--- src/rtl/sap_board.sv ---
`default_nettype none
// +--------------------------------------------------------------------+
// | sap_board : 8-bit SAP-1 style CPU with a 16x8 program/data RAM      |
// | rev 1.0                                                            |
// +--------------------------------------------------------------------+

module sap_ram (
    input  logic       clk,
    input  logic       we,
    input  logic [3:0] waddr,
    input  logic [7:0] wdata,
    input  logic [3:0] raddr,
    output logic [7:0] rdata
);
    logic [7:0] mem [0:15];

    always_ff @(posedge clk) begin
        if (we) mem[waddr] <= wdata;
    end

    assign rdata = mem[raddr];
endmodule

module sap_board (
    input  logic       clk,
    input  logic       clr_n,
    input  logic       hlt,
    input  logic       prog_we,
    input  logic [3:0] prog_addr,
    input  logic [7:0] prog_data,
    output logic [7:0] out_data,
    output logic       out_valid,
    output logic       halted
);
    localparam logic [2:0] c_T0 = 3'd0;
    localparam logic [2:0] c_T1 = 3'd1;
    localparam logic [2:0] c_T2 = 3'd2;
    localparam logic [2:0] c_T3 = 3'd3;
    localparam logic [2:0] c_T4 = 3'd4;

    localparam logic [3:0] c_OP_LDA = 4'h1;
    localparam logic [3:0] c_OP_ADD = 4'h2;
    localparam logic [3:0] c_OP_SUB = 4'h3;
    localparam logic [3:0] c_OP_STA = 4'h4;
    localparam logic [3:0] c_OP_LDI = 4'h5;
    localparam logic [3:0] c_OP_JMP = 4'h6;
    localparam logic [3:0] c_OP_JC  = 4'h7;
    localparam logic [3:0] c_OP_JZ  = 4'h8;
    localparam logic [3:0] c_OP_OUT = 4'hE;
    localparam logic [3:0] c_OP_HLT = 4'hF;

    logic [3:0] r_pc;
    logic [3:0] r_mar;
    logic [7:0] r_ir;
    logic [7:0] r_a;
    logic [7:0] r_b;
    logic [7:0] r_out;
    logic       r_c;
    logic       r_z;
    logic [2:0] r_step;
    logic       r_halted;
    logic       r_out_valid;

    logic [3:0] w_opcode;
    logic [3:0] w_operand;
    logic [7:0] w_rdata;
    logic [7:0] w_b_op;
    logic [8:0] w_sum;
    logic       w_run;
    logic       w_sta_we;
    logic       w_ram_we;
    logic [3:0] w_ram_waddr;
    logic [7:0] w_ram_wdata;

    assign w_opcode  = r_ir[7:4];
    assign w_operand = r_ir[3:0];
    assign w_run     = !hlt && !r_halted;

    // SUB is A + ~B + 1, so the carry out reads as "no borrow"
    assign w_b_op = (w_opcode == c_OP_SUB) ? ~r_b : r_b;
    assign w_sum  = {1'b0, r_a} + {1'b0, w_b_op} + {8'd0, (w_opcode == c_OP_SUB)};

    // Program port takes priority over an STA landing on the same edge
    assign w_sta_we    = w_run && (r_step == c_T3) && (w_opcode == c_OP_STA);
    assign w_ram_we    = prog_we || w_sta_we;
    assign w_ram_waddr = prog_we ? prog_addr : r_mar;
    assign w_ram_wdata = prog_we ? prog_data : r_a;

    sap_ram rm (
        .clk   (clk),
        .we    (w_ram_we),
        .waddr (w_ram_waddr),
        .wdata (w_ram_wdata),
        .raddr (r_mar),
        .rdata (w_rdata)
    );

    always_ff @(posedge clk or negedge clr_n) begin
        if (!clr_n) begin
            r_pc        <= 4'h0;
            r_mar       <= 4'h0;
            r_ir        <= 8'h00;
            r_a         <= 8'h00;
            r_b         <= 8'h00;
            r_out       <= 8'h00;
            r_c         <= 1'b0;
            r_z         <= 1'b0;
            r_step      <= c_T0;
            r_halted    <= 1'b0;
            r_out_valid <= 1'b0;
        end else if (!w_run) begin
            r_out_valid <= 1'b0;
        end else begin
            r_out_valid <= 1'b0;
            r_step      <= (r_step >= c_T4) ? c_T0 : r_step + 3'd1;
            case (r_step)
                c_T0: r_mar <= r_pc;
                c_T1: begin
                    r_ir <= w_rdata;
                    r_pc <= r_pc + 4'd1;
                end
                c_T2: begin
                    case (w_opcode)
                        c_OP_LDA, c_OP_ADD, c_OP_SUB, c_OP_STA: r_mar <= w_operand;
                        c_OP_LDI: r_a <= {4'h0, w_operand};
                        c_OP_JMP: r_pc <= w_operand;
                        c_OP_JC:  if (r_c) r_pc <= w_operand;
                        c_OP_JZ:  if (r_z) r_pc <= w_operand;
                        c_OP_OUT: begin
                            r_out       <= r_a;
                            r_out_valid <= 1'b1;
                        end
                        c_OP_HLT: r_halted <= 1'b1;
                        default: ;
                    endcase
                end
                c_T3: begin
                    case (w_opcode)
                        c_OP_LDA:           r_a <= w_rdata;
                        c_OP_ADD, c_OP_SUB: r_b <= w_rdata;
                        default: ;
                    endcase
                end
                c_T4: begin
                    if (w_opcode == c_OP_ADD || w_opcode == c_OP_SUB) begin
                        r_a <= w_sum[7:0];
                        r_c <= w_sum[8];
                        r_z <= (w_sum[7:0] == 8'h00);
                    end
                end
                default: ;
            endcase
        end
    end

    assign out_data  = r_out;
    assign out_valid = r_out_valid && !hlt;
    assign halted    = r_halted;
endmodule

`default_nettype wire

--- config.mk ---
export PLATFORM = ihp-sg13g2
export DESIGN_NAME = sap_board
export DESIGN_NICKNAME = d
export VERILOG_FILES = /design/src/rtl/sap_board.sv
export SDC_FILE = /design/constraint.sdc
export NUM_CORES = 1
export LEC_CHECK = 0
export BUFFER_PORTS_ARGS = -buffer_cell sg13g2_buf_2
export CAP_MARGIN = 5
export CORE_MARGIN = 20
export CORE_UTILIZATION = 55
export DETAILED_ROUTE_END_ITERATION = 10
export GPL_ROUTABILITY_DRIVEN = 0
export PLACE_DENSITY = 0.84
export SKIP_LAST_GASP = 1
export SYNTH_ARGS = -nofsm -noshare
export SYNTH_HDL_FRONTEND = slang
export SYNTH_SLANG_ARGS = --single-unit
--- constraint.sdc ---
create_clock -name clk -period 2.14 [get_ports clk]
set_input_delay 0 -clock clk [delete_from_list [all_inputs] [get_ports clk]]
set_output_delay 0 -clock clk [all_outputs]
set_load 0.01 [all_outputs]
# Yosys cells after proc, flatten, opt, wreduce, memory -nomap -nowiden
# Memories as Yosys holds them, arrays and structs flattened.
# Index checks and enable logic that the tools add are counted.
[totals] reg_bits=47 latchBits=0 ram_bits=128 rom_bits=0 in_bits=16 output_inout_bits=10 elab_cells=81 memories=1
[memory_table] name="rm.mem" depth=16 word_bits=8 read_ports=1 rd_ports_with_merged_regs=0 write_ports=1 line_no="15" source="logic [7:0] mem [0:15];"
[classes] addsub=4 n_mul=0 div=0 n_lt_le_gt_ge=1 n_eq_ne=21 shifts=0 muxes=19 bitwise_logic=1 n_reduce_logical=23
[op_table] op="$mux 8" count=5
[op_table] op="$pmux 8 s3" count=1
[op_table] op="$eq 4x3->1 const B" count=4
[op_table] op="$mux 4" count=4
[op_table] op="$pmux 4 s2" count=2
[op_table] op="$reduce_and 3->1" count=5
[op_table] op="$eq 4x4->1 const B" count=3
[op_table] op="$pmux 4 s3" count=1
[op_table] op="$reduce_and 5->1" count=2
[op_table] op="$add 8x8->9" count=1
[op_table] op="$add 9x1->9" count=1
[op_table] op="$eq 4x2->1 const B" count=2
[op_table] op="$logic_not 8->1" count=1
[op_table] op="$not 8->8" count=1
[op_table] op="$eq 3x2->1 const B" count=2
[op_table] op="$ne 2x1->1 const B" count=3
[op_table] op="$ne 3x3->1 const B" count=2
[op_table] op="$mux 1" count=5
[op_table] op="$add 4x1->4 const B" count=1
[op_table] op="$eq 4x1->1 const B" count=1
[op_table] op="$logic_and 1x1->1" count=4
[op_table] op="$ne 4x2->1 const B" count=1
[op_table] op="$reduce_bool 2->1" count=2
[op_table] op="$reduce_or 4->1" count=1
[op_table] op="12 further kinds" count=14

# Longest topological paths before layout
# Gate-level depths: netlist (run 1).
[logic_depth] ltp_word=7 ltp_mapped=14 ltp_nobuf=10

# By module
# Synthesis (run 1) repeated with hierarchy kept, for this count alone.
[unflattened] hier_cells=742 hier_area_um2=16451.9
[by_module_without_submodules] mod="sap_ram" instances=1 cells_per_inst=386 area_per_inst_um2=10922.1 seq_area_each_um2=6270.6
[by_module_without_submodules] mod="sap_board" instances=1 cells_per_inst=356 area_per_inst_um2=5529.8 seq_area_each_um2=2302.5

# Least setup slack after synthesis (run 1)
# OpenSTA, ideal clock, no wires.
[synth_timing] path_kind="flip-flop to flip-flop" from="reg r_ir[7]" to="reg r_z" setup_ns=0.129 t_arrival_ns=1.784 t_required_ns=2.011 slack_ns=0.227 stages_incl_launch_ff=14 n_path_buf=3 synth_period_minus_slack_ns=1.913 cell_sequence="dfrbpq_1 -> buf_16 -> nand2b_1 -> buf_4 -> o21ai_1 -> nand3_1 -> o21ai_1 -> nand4_1 -> a221oi_1 -> a21o_2 -> buf_8 -> a21o_2 -> nand4_1 -> o21ai_1"
[synth_via] elab_chain_cells=5 elab_cells_between_ends=8 classes_between="2 x add/sub; 2 x eq/ne; 1 x mux; 3 x reduce/logical"
[synth_rtl] element="from (decl)" line_no="54" source="logic [7:0] r_ir;"
[synth_rtl] element="from (signal assigned)" line_no="119" source="r_ir <= w_rdata;"
[synth_rtl] element="$eq 4x2->1" line_no="80, 81, 145"
[synth_rtl] element="$mux 8" line_no="80" source="assign w_b_op = (w_opcode == c_OP_SUB) ? ~r_b : r_b;"
[synth_rtl] element="$add 8x8->9" line_no="81" source="assign w_sum = {1'b0, r_a} + {1'b0, w_b_op} + {8'd0, (w_opcode == c_OP_SUB)};"
[synth_rtl] element="$add 9x1->9" line_no="81"
[synth_rtl] element="$logic_not 8->1" line_no="148" source="r_z <= (w_sum[7:0] == 8'h00);"
[synth_rtl] element="to (signal assigned)" line_no="148"
[synth_rtl] element="to (decl)" line_no="59" source="logic r_z;"
# Parallel ways exist; a longest one is shown, timed or not.
# A chain may end at the register's enable or synchronous reset.

# Final worst setup path (run 1)
# Ends and elaborated chain as after synthesis.

==> summary.txt, run 1 <==
Finish
  • Most common cell after layout, fill and taps aside: dfrbpq_1
  • Final instance area: 19100 µm²
  • Final core area utilization: 65.1%
  • Proportion of layout cells with a drive suffix above 1: 8.56%
  • Number of diodes: 0
  • Commonest cells after routing, fill and taps aside: 175 x dfrbpq_1, 156 x mux2_1, 128 x tiehi
  • Fin nets: a little under 1000
  • Final Non-Filler Cells: between 900 and 1000
  • Area Growth Syn to Fin: 16.1%

STA
  • Slew HR: between 80% and 90%
  • Setup TNS: 0 ns
  • Min cycle time layout: about 2.0 ns
  • Hold Violations, Final: 0
  • Max-fanout violation count: 1
  • Final worst-path setup slack: a little over 0.09 ns
  • Max-slew violations: 0
  • Max Clk Rate: just under 500 MHz
  • Worst Skew: 0.00713 ns
  • Worst Max-Slew Pin Slew: between 0.4 and 0.5 ns
  • Final setup fails: 0
  • WHS: roughly 0.024 ns
  • Tcrit/Tclk final: 95.7%

Setup path
  • Element type at the critical path end: register
  • Critical Path Max Stage Delay: approximately 0.30 ns
  • Worst Reg-to-Reg Cells: 11
  • Reg2reg setup slack: between 0.09 and 0.1 ns
  • Worst R2R Start: r_ir[7]
  • Crit-path cells: nand2b_1, o21ai_1, nand3_1, o21ai_1, nand4_1, a221oi_1, nand3_1, buf_4, and3_1, nor3_1, o21ai_1
  • Critical Path Most Common Cell: o21ai_1
  • CP Depth: 11
  • CP bufs+invs: 1
  • Crit path max-delay cell type: a221oi_1
  • CP startpoint: r_ir[7]
  • Crit start category: register
  • Crit Path Category: reg2reg
  • CP top delay family: simple AND/OR/NAND/NOR gates
  • WP data arrival: approximately 2.3 ns
  • Crit-path max FO: 8
  • Req. time, crit path: ~2.4 ns
  • Setup crit end: r_z
  • FF-to-FF End: r_z

Yosys
  • Syn Area/Cell: 21.7 µm²
  • Mux contribution to synthesized area: a little over a quarter
  • Xor and xnor fraction of the mapped netlist area: under 10%
  • Yosys top cell area share: a little over half
  • Synth Cell Area: roughly 16000 µm²
  • Largest family of logic cells by synthesized area: multiplexers
  • Simple-gate share of the synthesized area: roughly 8.7%
  • Compound-Gate Fraction of Synth Area: under 10%
  • Dominant cells by area after synthesis: dfrbpq_1 52%, mux2_1 17%, mux4_1 9.3%
  • Seq/Total Area, Yosys: between 50 and 60%
  • Leading area contributor after synthesis: dfrbpq_1
  • Synth warnings: 1
  • Flops & latches, synth: 175
  • Post-Syn Instances: ~760
  • Post-synth cell types: 31

Clock tree
  • Clock transition at the registers of the reported paths: approximately 0.03 ns
  • Cts bufs inserted: between 40 and 50
  • Clock Latency Late Sink: 0.38 ns
  • Clk sinks: around 180
  • TritonCTS clock tree: done
  • Root Driver: buf_8
  • CTS Buffer Depth: 3
  • Htree depth: 5

GRT
  • Vias in the first global route: a little over 6000
  • Initial antenna violation count: 0
  • First-pass GRT wire length: between 40 and 50 mm
  • Largest net degree at the start of global routing: 17
  • Total grt overflow: 0
  • Total track usage: approximately 8%

Job
  • Max Cap Violations: 0

Placed design
  • Final HPWL DP: roughly 20 mm
  • Placed Cells: between 800 and 900
  • IO Port Bufs: 25
  • Dpl ws: roughly 0.080 ns
  • Area after DPL: ~17000 µm²

Power and ir drop
  • Leakage Power: between 700 and 800 nW
  • Max IR drop VDD: about 5400 µV
  • Total Power: around 8.7 mW
  • PD cells: between 400 and 500 nW/µm²

Routing
  • Routed vias: 6168
  • Initial DRC count: 360
  • Drt wl/cell: 28.4 µm
  • Drt drc: 0
  • First-pass DRT Iterations: 5
  • Final wirelength: between 20 and 30 mm
  • Routed Antenna Nets: 0
  • Vias per inst: about 6.4

Outcome
  • Failing checks: max-fanout violations
  • Status: complete, but fails checks

Die
  • Tapcell Cnt: 0
  • Die span in y: roughly 210 µm
  • # IOs: 26
  • Die width: about 210 µm
  • Core Area: a little under 30000 µm²
  • Row cnt: 45
  • Initial Util: about 56%
  • Die ar.: 45300 µm²

Min path
  • Hold_sp: prog_data[5]
  • Hold path depth: 3
  • Worst hold path class: in2reg
cell type report:
type	instances	area (µm²)
Inverter	20	109
Clock inverter	15	81.6
Fill cell	1307	10200
Timing Repair Buffer	104	858
Clock buffer	49	1500
Multi-Input combinational cell	479	7040
Tie cell	128	929
Sequential cell	175	8570
tightest hold or removal path, cell delays in order:
cell	delay [ns]
buf_2	0.06
mux2_1	0.16
mux2_1	0.12
sequential cells by signal, indices dropped and copies added, names as in the netlist:
register,flops
halted,1
r_step,3
r_out_valid,1
rm.mem,128
r_c,1
r_z,1
out_data,8
r_ir,8
r_b,8
r_pc,4
r_mar,4
r_a,8
kinds of logic (layout without fill, tap and decap cells):
logic type                Yosys count  count (layout)
DFF                               175             175
buffers and inverters             104             188
and+or+nand+nor                   164             164
other                               1             128
muxes                             196             196
xor gates and xnor gates           17              17
AOI/OAI and AO/OA                 102             102
Yosys cell counts:
master,number
a221oi_1,4
nand3_1,25
a21oi_2,1
inv_1,20
or2_1,3
nor2b_1,7
nor4_1,3
a21oi_1,26
tiehi,1
o21ai_1,52
and2_1,9
nor3_1,23
buf_1,74
dfrbpq_1,175
buf_2,3
a21o_2,2
nand2_1,33
nor2_1,29
and3_1,4
mux4_1,40
xnor2_1,17
buf_8,2
nand3b_1,3
nand2b_1,16
nand2b_2,1
buf_4,4
mux2_1,156
a21o_1,6
buf_16,1
nand4_1,8
a22oi_1,11
worst min-delay path by stage:
stage | to | slack, ns
6_report | rm.mem[8][5] | 0.02
5_1_grt | rm.mem[8][5] | 0.02
4_1_cts | rm.mem[8][5] | 0.01
3_5_place_dp | out_valid | 0.19
3_3_place_gp | out_valid | 0.19
2_1_floorplan | out_valid | 0.04
layer usage:
layer   up-vias  track usage (%)  wire (µm)
Metal2     2821             21.8      15100
Metal5        -                0          2
Metal4        2           0.0592       1010
Metal1     3183                -          -
Metal3      162             12.2      11400
power breakdown:
part	total (mW)	internal, mW	switching, mW
sequential	4.97	4.85	0.113
combinational	0.470	0.286	0.184
clock	3.31	2.24	1.07
what timing repair did:
item                                    in CTS  in global routing
hold buffers                                 5                  0
setup buffers                                0                  3
resized for setup                            0                  1
endpoints found under the hold margin       15                  0
endpoints found under the setup margin       0                  3
Note: power is estimated with default switching activity, not from simulation.
==> inputs of run 2 (changes only) <==
- CTS_BUF_LIST: default -> sg13g2_buf_16
==> run 2 against run 1 <==
The run still ends with max-fanout violations unresolved; clock power is 39% higher; sequential cell count stayed put; count of clock-buffer cells in the layout stayed put; clock skew is 0.0019 ns higher; final cell count is 0.31% lower; core utilization is 2.3 points higher; hold slack better by 0.049 ns; via count is 0.79% higher; maximum frequency is 2.8% higher; critical path type unchanged; die area stayed put; sequential share of layout area is 1.5 points lower.
==> summary.txt, run 2 (synthesized netlist as in run 1, its figures left out) <==
Setup path
  • Crit Path Category: reg2reg (unchanged)
  • Crit-path cells: nand2b_1, o21ai_1, nand3_1, o21ai_1, nand4_1, a221oi_1, buf_2, nand3_1, buf_4, and3_1, nor3_1, o21ai_1 (was nand2b_1, o21ai_1, nand3_1, o21ai_1, nand4_1, a221oi_1, nand3_1, buf_4, and3_1, nor3_1, o21ai_1)
  • Crit path max-delay cell type: dfrbpq_1 (was a221oi_1)
  • Crit-path max FO: 8 (unchanged)
  • Element type at the critical path end: register (unchanged)
  • Critical Path Most Common Cell: o21ai_1 (unchanged)
  • Crit start category: register (unchanged)
  • Req. time, crit path: 2.31 ns (was 2.40 ns)
  • WP data arrival: 2.16 ns (was 2.30 ns)
  • Critical Path Max Stage Delay: 0.24 ns (was 0.30 ns)

Power and ir drop
  • Sequential Power Share: 49.6% (was 56.8%)
  • Leakage Power: 763 nW (was 777 nW)
  • Total Power: 10.0 mW (was 8.75 mW)
  • Clock power frac: 45.7% (was 37.8%)
  • Net switching fraction of the power: 15.5% (was 15.6%)
  • Max IR drop VDD: 5250 µV (was 5430 µV)
  • Switching power: 1.56 mW (was 1.37 mW)
  • Cell internal pwr: 8.48 mW (was 7.38 mW)
  • Comb power frac: 4.7% (was 5.4%)
  • PD cells: 508 nW/µm² (was 458 nW/µm²)

STA
  • Tcrit/Tclk final: 93.1% (was 95.7%)
  • Setup TNS: 0 ns (unchanged)
  • Max-slew violations: 0 (unchanged)
  • Min cycle time layout: 1.99 ns (was 2.05 ns)
  • Worst Max-Slew Pin Slew: 0.493 ns (was 0.472 ns)
  • Slew HR: 80.3% (was 81.2%)
  • RSZ-0062 raised after global routing: false
  • Max-fanout violation count: 1 (unchanged)
  • Worst Skew: 0.00899 ns (was 0.00713 ns)
  • Final setup fails: 0 (unchanged)
  • Max Clk Rate: 502 MHz (was 489 MHz)
  • Hold Violations, Final: 0 (unchanged)

Die
  • Row cnt: 45 (unchanged)
  • Tapcell Cnt: 0 (unchanged)
  • # IOs: 26 (unchanged)
  • Initial Util: 56.1% (unchanged)
  • Die ar.: 45300 µm² (unchanged)
  • Die width: 213 µm (unchanged)
  • Die span in y: 213 µm (unchanged)
  • Core Area: 29300 µm² (unchanged)

Routing
  • Routed Antenna Nets: 0 (unchanged)
  • First-pass DRT Iterations: 4 (was 5)
  • Vias per inst: 6.43 (was 6.36)
  • Drt wl/cell: 29.3 µm (was 28.4 µm)
  • Routed vias: 6217 (was 6168)
  • Final wirelength: 28.4 mm (was 27.5 mm)
  • WL Metal4: 1.12 mm (was 1.01 mm)
  • Metal3 WL: 11.5 mm (was 11.4 mm)
  • Metal2 WL: 15.7 mm (was 15.1 mm)
  • Drt drc: 0 (unchanged)
  • Initial DRC count: 340 (was 360)

GRT
  • Initial antenna violation count: 0 (unchanged)
  • Vias in the first global route: 6295 (was 6239)
  • Largest net degree at the start of global routing: 17 (unchanged)
  • Total track usage: 8.46% (was 8.24%)
  • Total grt overflow: 0 (unchanged)
  • First-pass GRT wire length: 44.1 mm (was 42.9 mm)

Finish
  • Number of diodes: 0 (unchanged)
  • Final core area utilization: 67.4% (was 65.1%)
  • Fin nets: 970 (was 973)
  • Most common cell after layout, fill and taps aside: dfrbpq_1 (unchanged)
  • Area Growth Syn to Fin: 20.2% (was 16.1%)
  • Max reg flops: 128 (unchanged)
  • Proportion of layout cells with a drive suffix above 1: 8.69% (was 8.56%)
  • Biggest register: rm.mem (unchanged)
  • Commonest cells after routing, fill and taps aside: 175 x dfrbpq_1, 156 x mux2_1, 128 x tiehi (unchanged)

Job
  • Max Cap Violations: 0 (unchanged)

Min path
  • Worst hold path class: in2reg (unchanged)

Placed design
  • Final HPWL DP: 20.5 mm (unchanged)
  • IO Port Bufs: 25 (unchanged)

Clock tree
  • Clock Latency Late Sink: 0.29 ns (was 0.38 ns)
  • Root Driver: buf_16 (was buf_8)
  • CTS Buffer Depth: 3 (unchanged)
  • TritonCTS clock tree: done (unchanged)
  • Clk sinks: 175 (unchanged)
  • Clock transition at the registers of the reported paths: 0.02 ns (was 0.03 ns)
  • Htree depth: 5 (unchanged)
  • Cts bufs inserted: 49 (unchanged)

Outcome
  • Status: complete, but fails checks (unchanged)
  • Failing checks: max-fanout violations (unchanged)
==> run 2: cell count changes in the layout (fill, tap and decap cells not counted), sizes merged <==
cell | before | now
dlygate4sd3 | 5 | 2
==> run 2: stage by stage <==
step / std cells / worst slack (ns) / hold slack [ns] / instance area (µm²)
floorplan: 886 / 0.227 / 0.0353 / 17400
global placement: 898 / 0.143 / 0.187 / 17400
detailed placement: 898 / 0.0801 / 0.188 / 17400
CTS: 964 / 0.0706 / 0.0593 / 19700
global route: 967 / 0.00621 / 0.0776 / 19800
finish: 967 / 0.148 / 0.0734 / 19800
==> run 2: layout make-up <==
class / instances / area [µm²]
clock buffers: 49 / 2220
clock inverters: 15 / 81.6
fillers: 1226 / 9550
inverters: 20 / 109
multi-input cells: 479 / 7040
flip-flops and latches: 175 / 8570
tie cells: 128 / 929
repair buffers: 101 / 811
==> run 2: worst paths after layout <==
check / start / endpoint / slack [ns] / cells after the start
worst min-delay path: prog_data[1] / rm.mem[11][1] / 0.07 / 3
worst min register to register: r_z / r_z / 0.29 / 2
worst max register to register: r_ir[7] / r_z / 0.15 / 12
min in group asynchronous: clr_n / r_a[6] / 0.30 / 2
worst max-delay path: r_ir[7] / r_z / 0.15 / 12
max in group asynchronous: clr_n / r_pc[3] / 1.29 / 4
==> run 2: power by group through the flow <==
stage	clock network (mW)	registers [mW]	logic, mW
after floorplan	0	4.96	0.360
after global placement	0	4.99	0.442
after detailed placement	0	5.00	0.456
after CTS	4.60	4.98	0.469
after global routing	4.76	5.00	0.513
final	4.59	4.98	0.471
==> run 2: repair_timing <==
item | CTS | global route
endpoints found under the hold margin | 7 | 0
setup buffers | 0 | 3
gates resized for setup | 0 | 1
endpoints found under the setup margin | 0 | 3
hold buffers | 2 | 0
==> run 2: metal layers <==
layer,global-route usage [%],part of all wire [%],vias to the layer above
Metal1,-,-,3180
Metal2,22.4,55,2841
Metal3,12.5,41,196
Metal4,0.128,4.0,0
Metal5,0,0,-
==> run 2: critical path, delay by kind of cell (launching register included) <==
kind,cells,cell delay [ns]
compound gates,4,0.53
simple gates,6,0.85
buf+inv,2,0.26
flops,1,0.24
==> inputs of run 3 (changes only) <==
- SETUP_SLACK_MARGIN: default -> 0.3
==> run 3 against run 2 <==
The run still ends with max-fanout violations unresolved; critical endpoint unchanged; critical path depth stayed put; wire length increased by 4.1%; global-route usage up 0.19 points; sequential share of layout area decreased by 0.52 points; core utilization is 0.93 points higher.
==> summary.txt, run 3 (synthesized netlist as in run 1, its figures left out) <==
Outcome
  • Status: complete, but fails checks (unchanged)
  • Failing checks: max-fanout violations (unchanged)

Finish
  • Max reg flops: 128 (unchanged)
  • Commonest cells after routing, fill and taps aside: 167 x dfrbpq_1, 156 x mux2_1, 128 x tiehi (was 175 x dfrbpq_1, 156 x mux2_1, 128 x tiehi)
  • Sequential Area: 8590 µm² (was 8570 µm²)
  • Area Growth Syn to Fin: 21.9% (was 20.2%)
  • Area of the multi-input gates: 7110 µm² (was 7040 µm²)
  • Biggest register: rm.mem (unchanged)
  • Proportion of layout cells with a drive suffix above 1: 12.5% (was 8.69%)
  • Fill cells: 1240 (was 1226)
  • Fin nets: 988 (was 970)
  • Final core area utilization: 68.4% (was 67.4%)
  • Number of diodes: 0 (unchanged)
  • Most common cell after layout, fill and taps aside: dfrbpq_1 (unchanged)

GRT
  • Total grt overflow: 0 (unchanged)
  • Total track usage: 8.65% (was 8.46%)
  • Largest net degree at the start of global routing: 17 (unchanged)
  • Vias in the first global route: 6465 (was 6295)
  • Initial antenna violation count: 0 (unchanged)
  • First-pass GRT wire length: 45.2 mm (was 44.1 mm)

Setup path
  • WP data arrival: 2.07 ns (was 2.16 ns)
  • Worst Reg-to-Reg Cells: 12 (unchanged)
  • CP bufs+invs: 2 (unchanged)
  • Req. time, crit path: 2.29 ns (was 2.31 ns)
  • Crit Path Category: reg2reg (unchanged)
  • FF-to-FF End: r_z (unchanged)
  • CP startpoint: r_ir[6] (was r_ir[7])
  • Critical Path Max Stage Delay: 0.21 ns (was 0.24 ns)
  • Reg2reg setup slack: 0.22 ns (was 0.15 ns)
  • Element type at the critical path end: register (unchanged)
  • Crit-path max FO: 7 (was 8)
  • Crit-path cells: nand2b_2, o21ai_1, nand3_1, o21ai_1, nand4_1, a221oi_1, buf_1, nand3_1, buf_4, nand3_1, nand4_1, o21ai_1 (was nand2b_1, o21ai_1, nand3_1, o21ai_1, nand4_1, a221oi_1, buf_2, nand3_1, buf_4, and3_1, nor3_1, o21ai_1)
  • Crit path max-delay cell type: a221oi_1 (was dfrbpq_1)
  • CP top delay family: simple AND/OR/NAND/NOR gates (unchanged)
  • Setup crit end: r_z (unchanged)
  • Crit start category: register (unchanged)
  • CP Depth: 12 (unchanged)
  • Worst R2R Start: r_ir[6] (was r_ir[7])

Placed design
  • Final HPWL DP: 20.6 mm (was 20.5 mm)
  • IO Port Bufs: 25 (unchanged)

Power and ir drop
  • Max IR drop VDD: 5990 µV (was 5250 µV)
  • Leakage Power: 750 nW (was 763 nW)
  • Switching power: 1.56 mW (about the same)
  • Sequential Power Share: 49.6% (about the same)
  • Clock power frac: 45.7% (about the same)
  • Net switching fraction of the power: 15.6% (was 15.5%)
  • PD cells: 501 nW/µm² (was 508 nW/µm²)
  • Comb power frac: 4.7% (about the same)
  • Cell internal pwr: 8.48 mW (about the same)

Routing
  • Routed Antenna Nets: 0 (unchanged)
  • Final wirelength: 29.5 mm (was 28.4 mm)
  • First-pass DRT Iterations: 5 (was 4)
  • Initial DRC count: 391 (was 340)
  • Drt wl/cell: 30.0 µm (was 29.3 µm)
  • Drt drc: 0 (unchanged)
  • Vias per inst: 6.55 (was 6.43)
  • Routed vias: 6455 (was 6217)

Die
  • Core Area: 29300 µm² (unchanged)
  • Die span in y: 213 µm (unchanged)
  • Die ar.: 45300 µm² (unchanged)
  • Row cnt: 45 (unchanged)
  • Initial Util: 56.1% (unchanged)
  • Die width: 213 µm (unchanged)
  • Tapcell Cnt: 0 (unchanged)
  • # IOs: 26 (unchanged)

STA
  • Min cycle time layout: 1.92 ns (was 1.99 ns)
  • Worst Skew: 0.0240 ns (was 0.00899 ns)
  • Setup TNS: 0 ns (unchanged)
  • Final setup fails: 0 (unchanged)
  • Hold Violations, Final: 0 (unchanged)
  • RSZ-0062 raised after global routing: true (was false)
  • Max Clk Rate: 521 MHz (was 502 MHz)
  • Slew HR: 79.2% (was 80.3%)
  • Tcrit/Tclk final: 89.7% (was 93.1%)
  • Max-fanout violation count: 1 (unchanged)
  • Max-slew violations: 0 (unchanged)
  • Worst Max-Slew Pin Slew: 0.520 ns (was 0.493 ns)

Job
  • Max Cap Violations: 0 (unchanged)

Clock tree
  • Htree depth: 5 (unchanged)
  • Clock Latency Late Sink: 0.30 ns (was 0.29 ns)
  • Cts bufs inserted: 49 (unchanged)
  • Clock transition at the registers of the reported paths: 0.02 ns (about the same)
  • TritonCTS clock tree: done (unchanged)
  • Root Driver: buf_16 (unchanged)
  • Clk sinks: 175 (unchanged)
  • CTS Buffer Depth: 3 (unchanged)

Min path
  • Worst hold path class: in2reg (unchanged)
run 3: area by class of cell:
type,instances,share of cell area (%)
repair buffers,119,4.97
clock inverters,15,0.408
flip-flops and latches,175,42.9
tie cells,128,4.64
clock buffers,49,11.1
multi-input cells,479,35.5
inverters,20,0.543
run 3: timing repair:
action | CTS | global route
setup endpoints to repair | 4 | 79
gates resized for setup | 6 | 30
hold buffers | 2 | 0
pin swaps | 6 | 12
hold endpoints to repair | 5 | 0
setup buffers | 6 | 14
run 3: layer usage:
metal   vias to the layer above  routed length, µm  track usage, %
Metal4                        2               1290          0.0493
Metal5                        -                 18               0
Metal2                     2997              16300            22.9
Metal3                      254              11900            12.8
Metal1                     3202                  -               -
run 3: stage by stage:
step	hold WS (ns)	instance area [µm²]	power [mW]	setup slack, ns	cells
final	0.0617	20000	10.0	0.220	985
after global routing	0.0175	20000	10.3	0.0993	985
after CTS	0.0511	19800	10.1	0.303	971
after floorplan	0.0353	17400	5.32	0.257	886
after global placement	0.184	17400	5.43	0.169	899
after detailed placement	0.186	17400	5.46	0.0709	899
run 3: power by group through the flow:
| stage | Combinational, mW | Sequential, mW | Clock (mW) |
|---|---|---|---|
| 3_3_place_gp | 0.439 | 4.99 | 0 |
| 2_1_floorplan | 0.360 | 4.96 | 0 |
| 6_report | 0.471 | 4.98 | 4.59 |
| 4_1_cts | 0.466 | 4.99 | 4.61 |
| 3_5_place_dp | 0.450 | 5.01 | 0 |
| 5_1_grt | 0.513 | 5.01 | 4.76 |
run 3: how the worst min path moves through the flow:
stage                     cells past startpoint            end  slack (ns)         start
after floorplan                               1      out_valid        0.04           hlt
after global placement                        3      out_valid        0.18           hlt
after detailed placement                      3      out_valid        0.19           hlt
after CTS                                     3  rm.mem[11][5]        0.05  prog_data[5]
after global routing                          3  rm.mem[15][7]        0.02  prog_data[7]
final                                         4  rm.mem[15][3]        0.06  prog_data[3]
run 3: worst min-delay path: stages:
cell	delay, ns
buf_2	0.06
nand2_1	0.05
o21ai_1	0.08
mux2_1	0.13
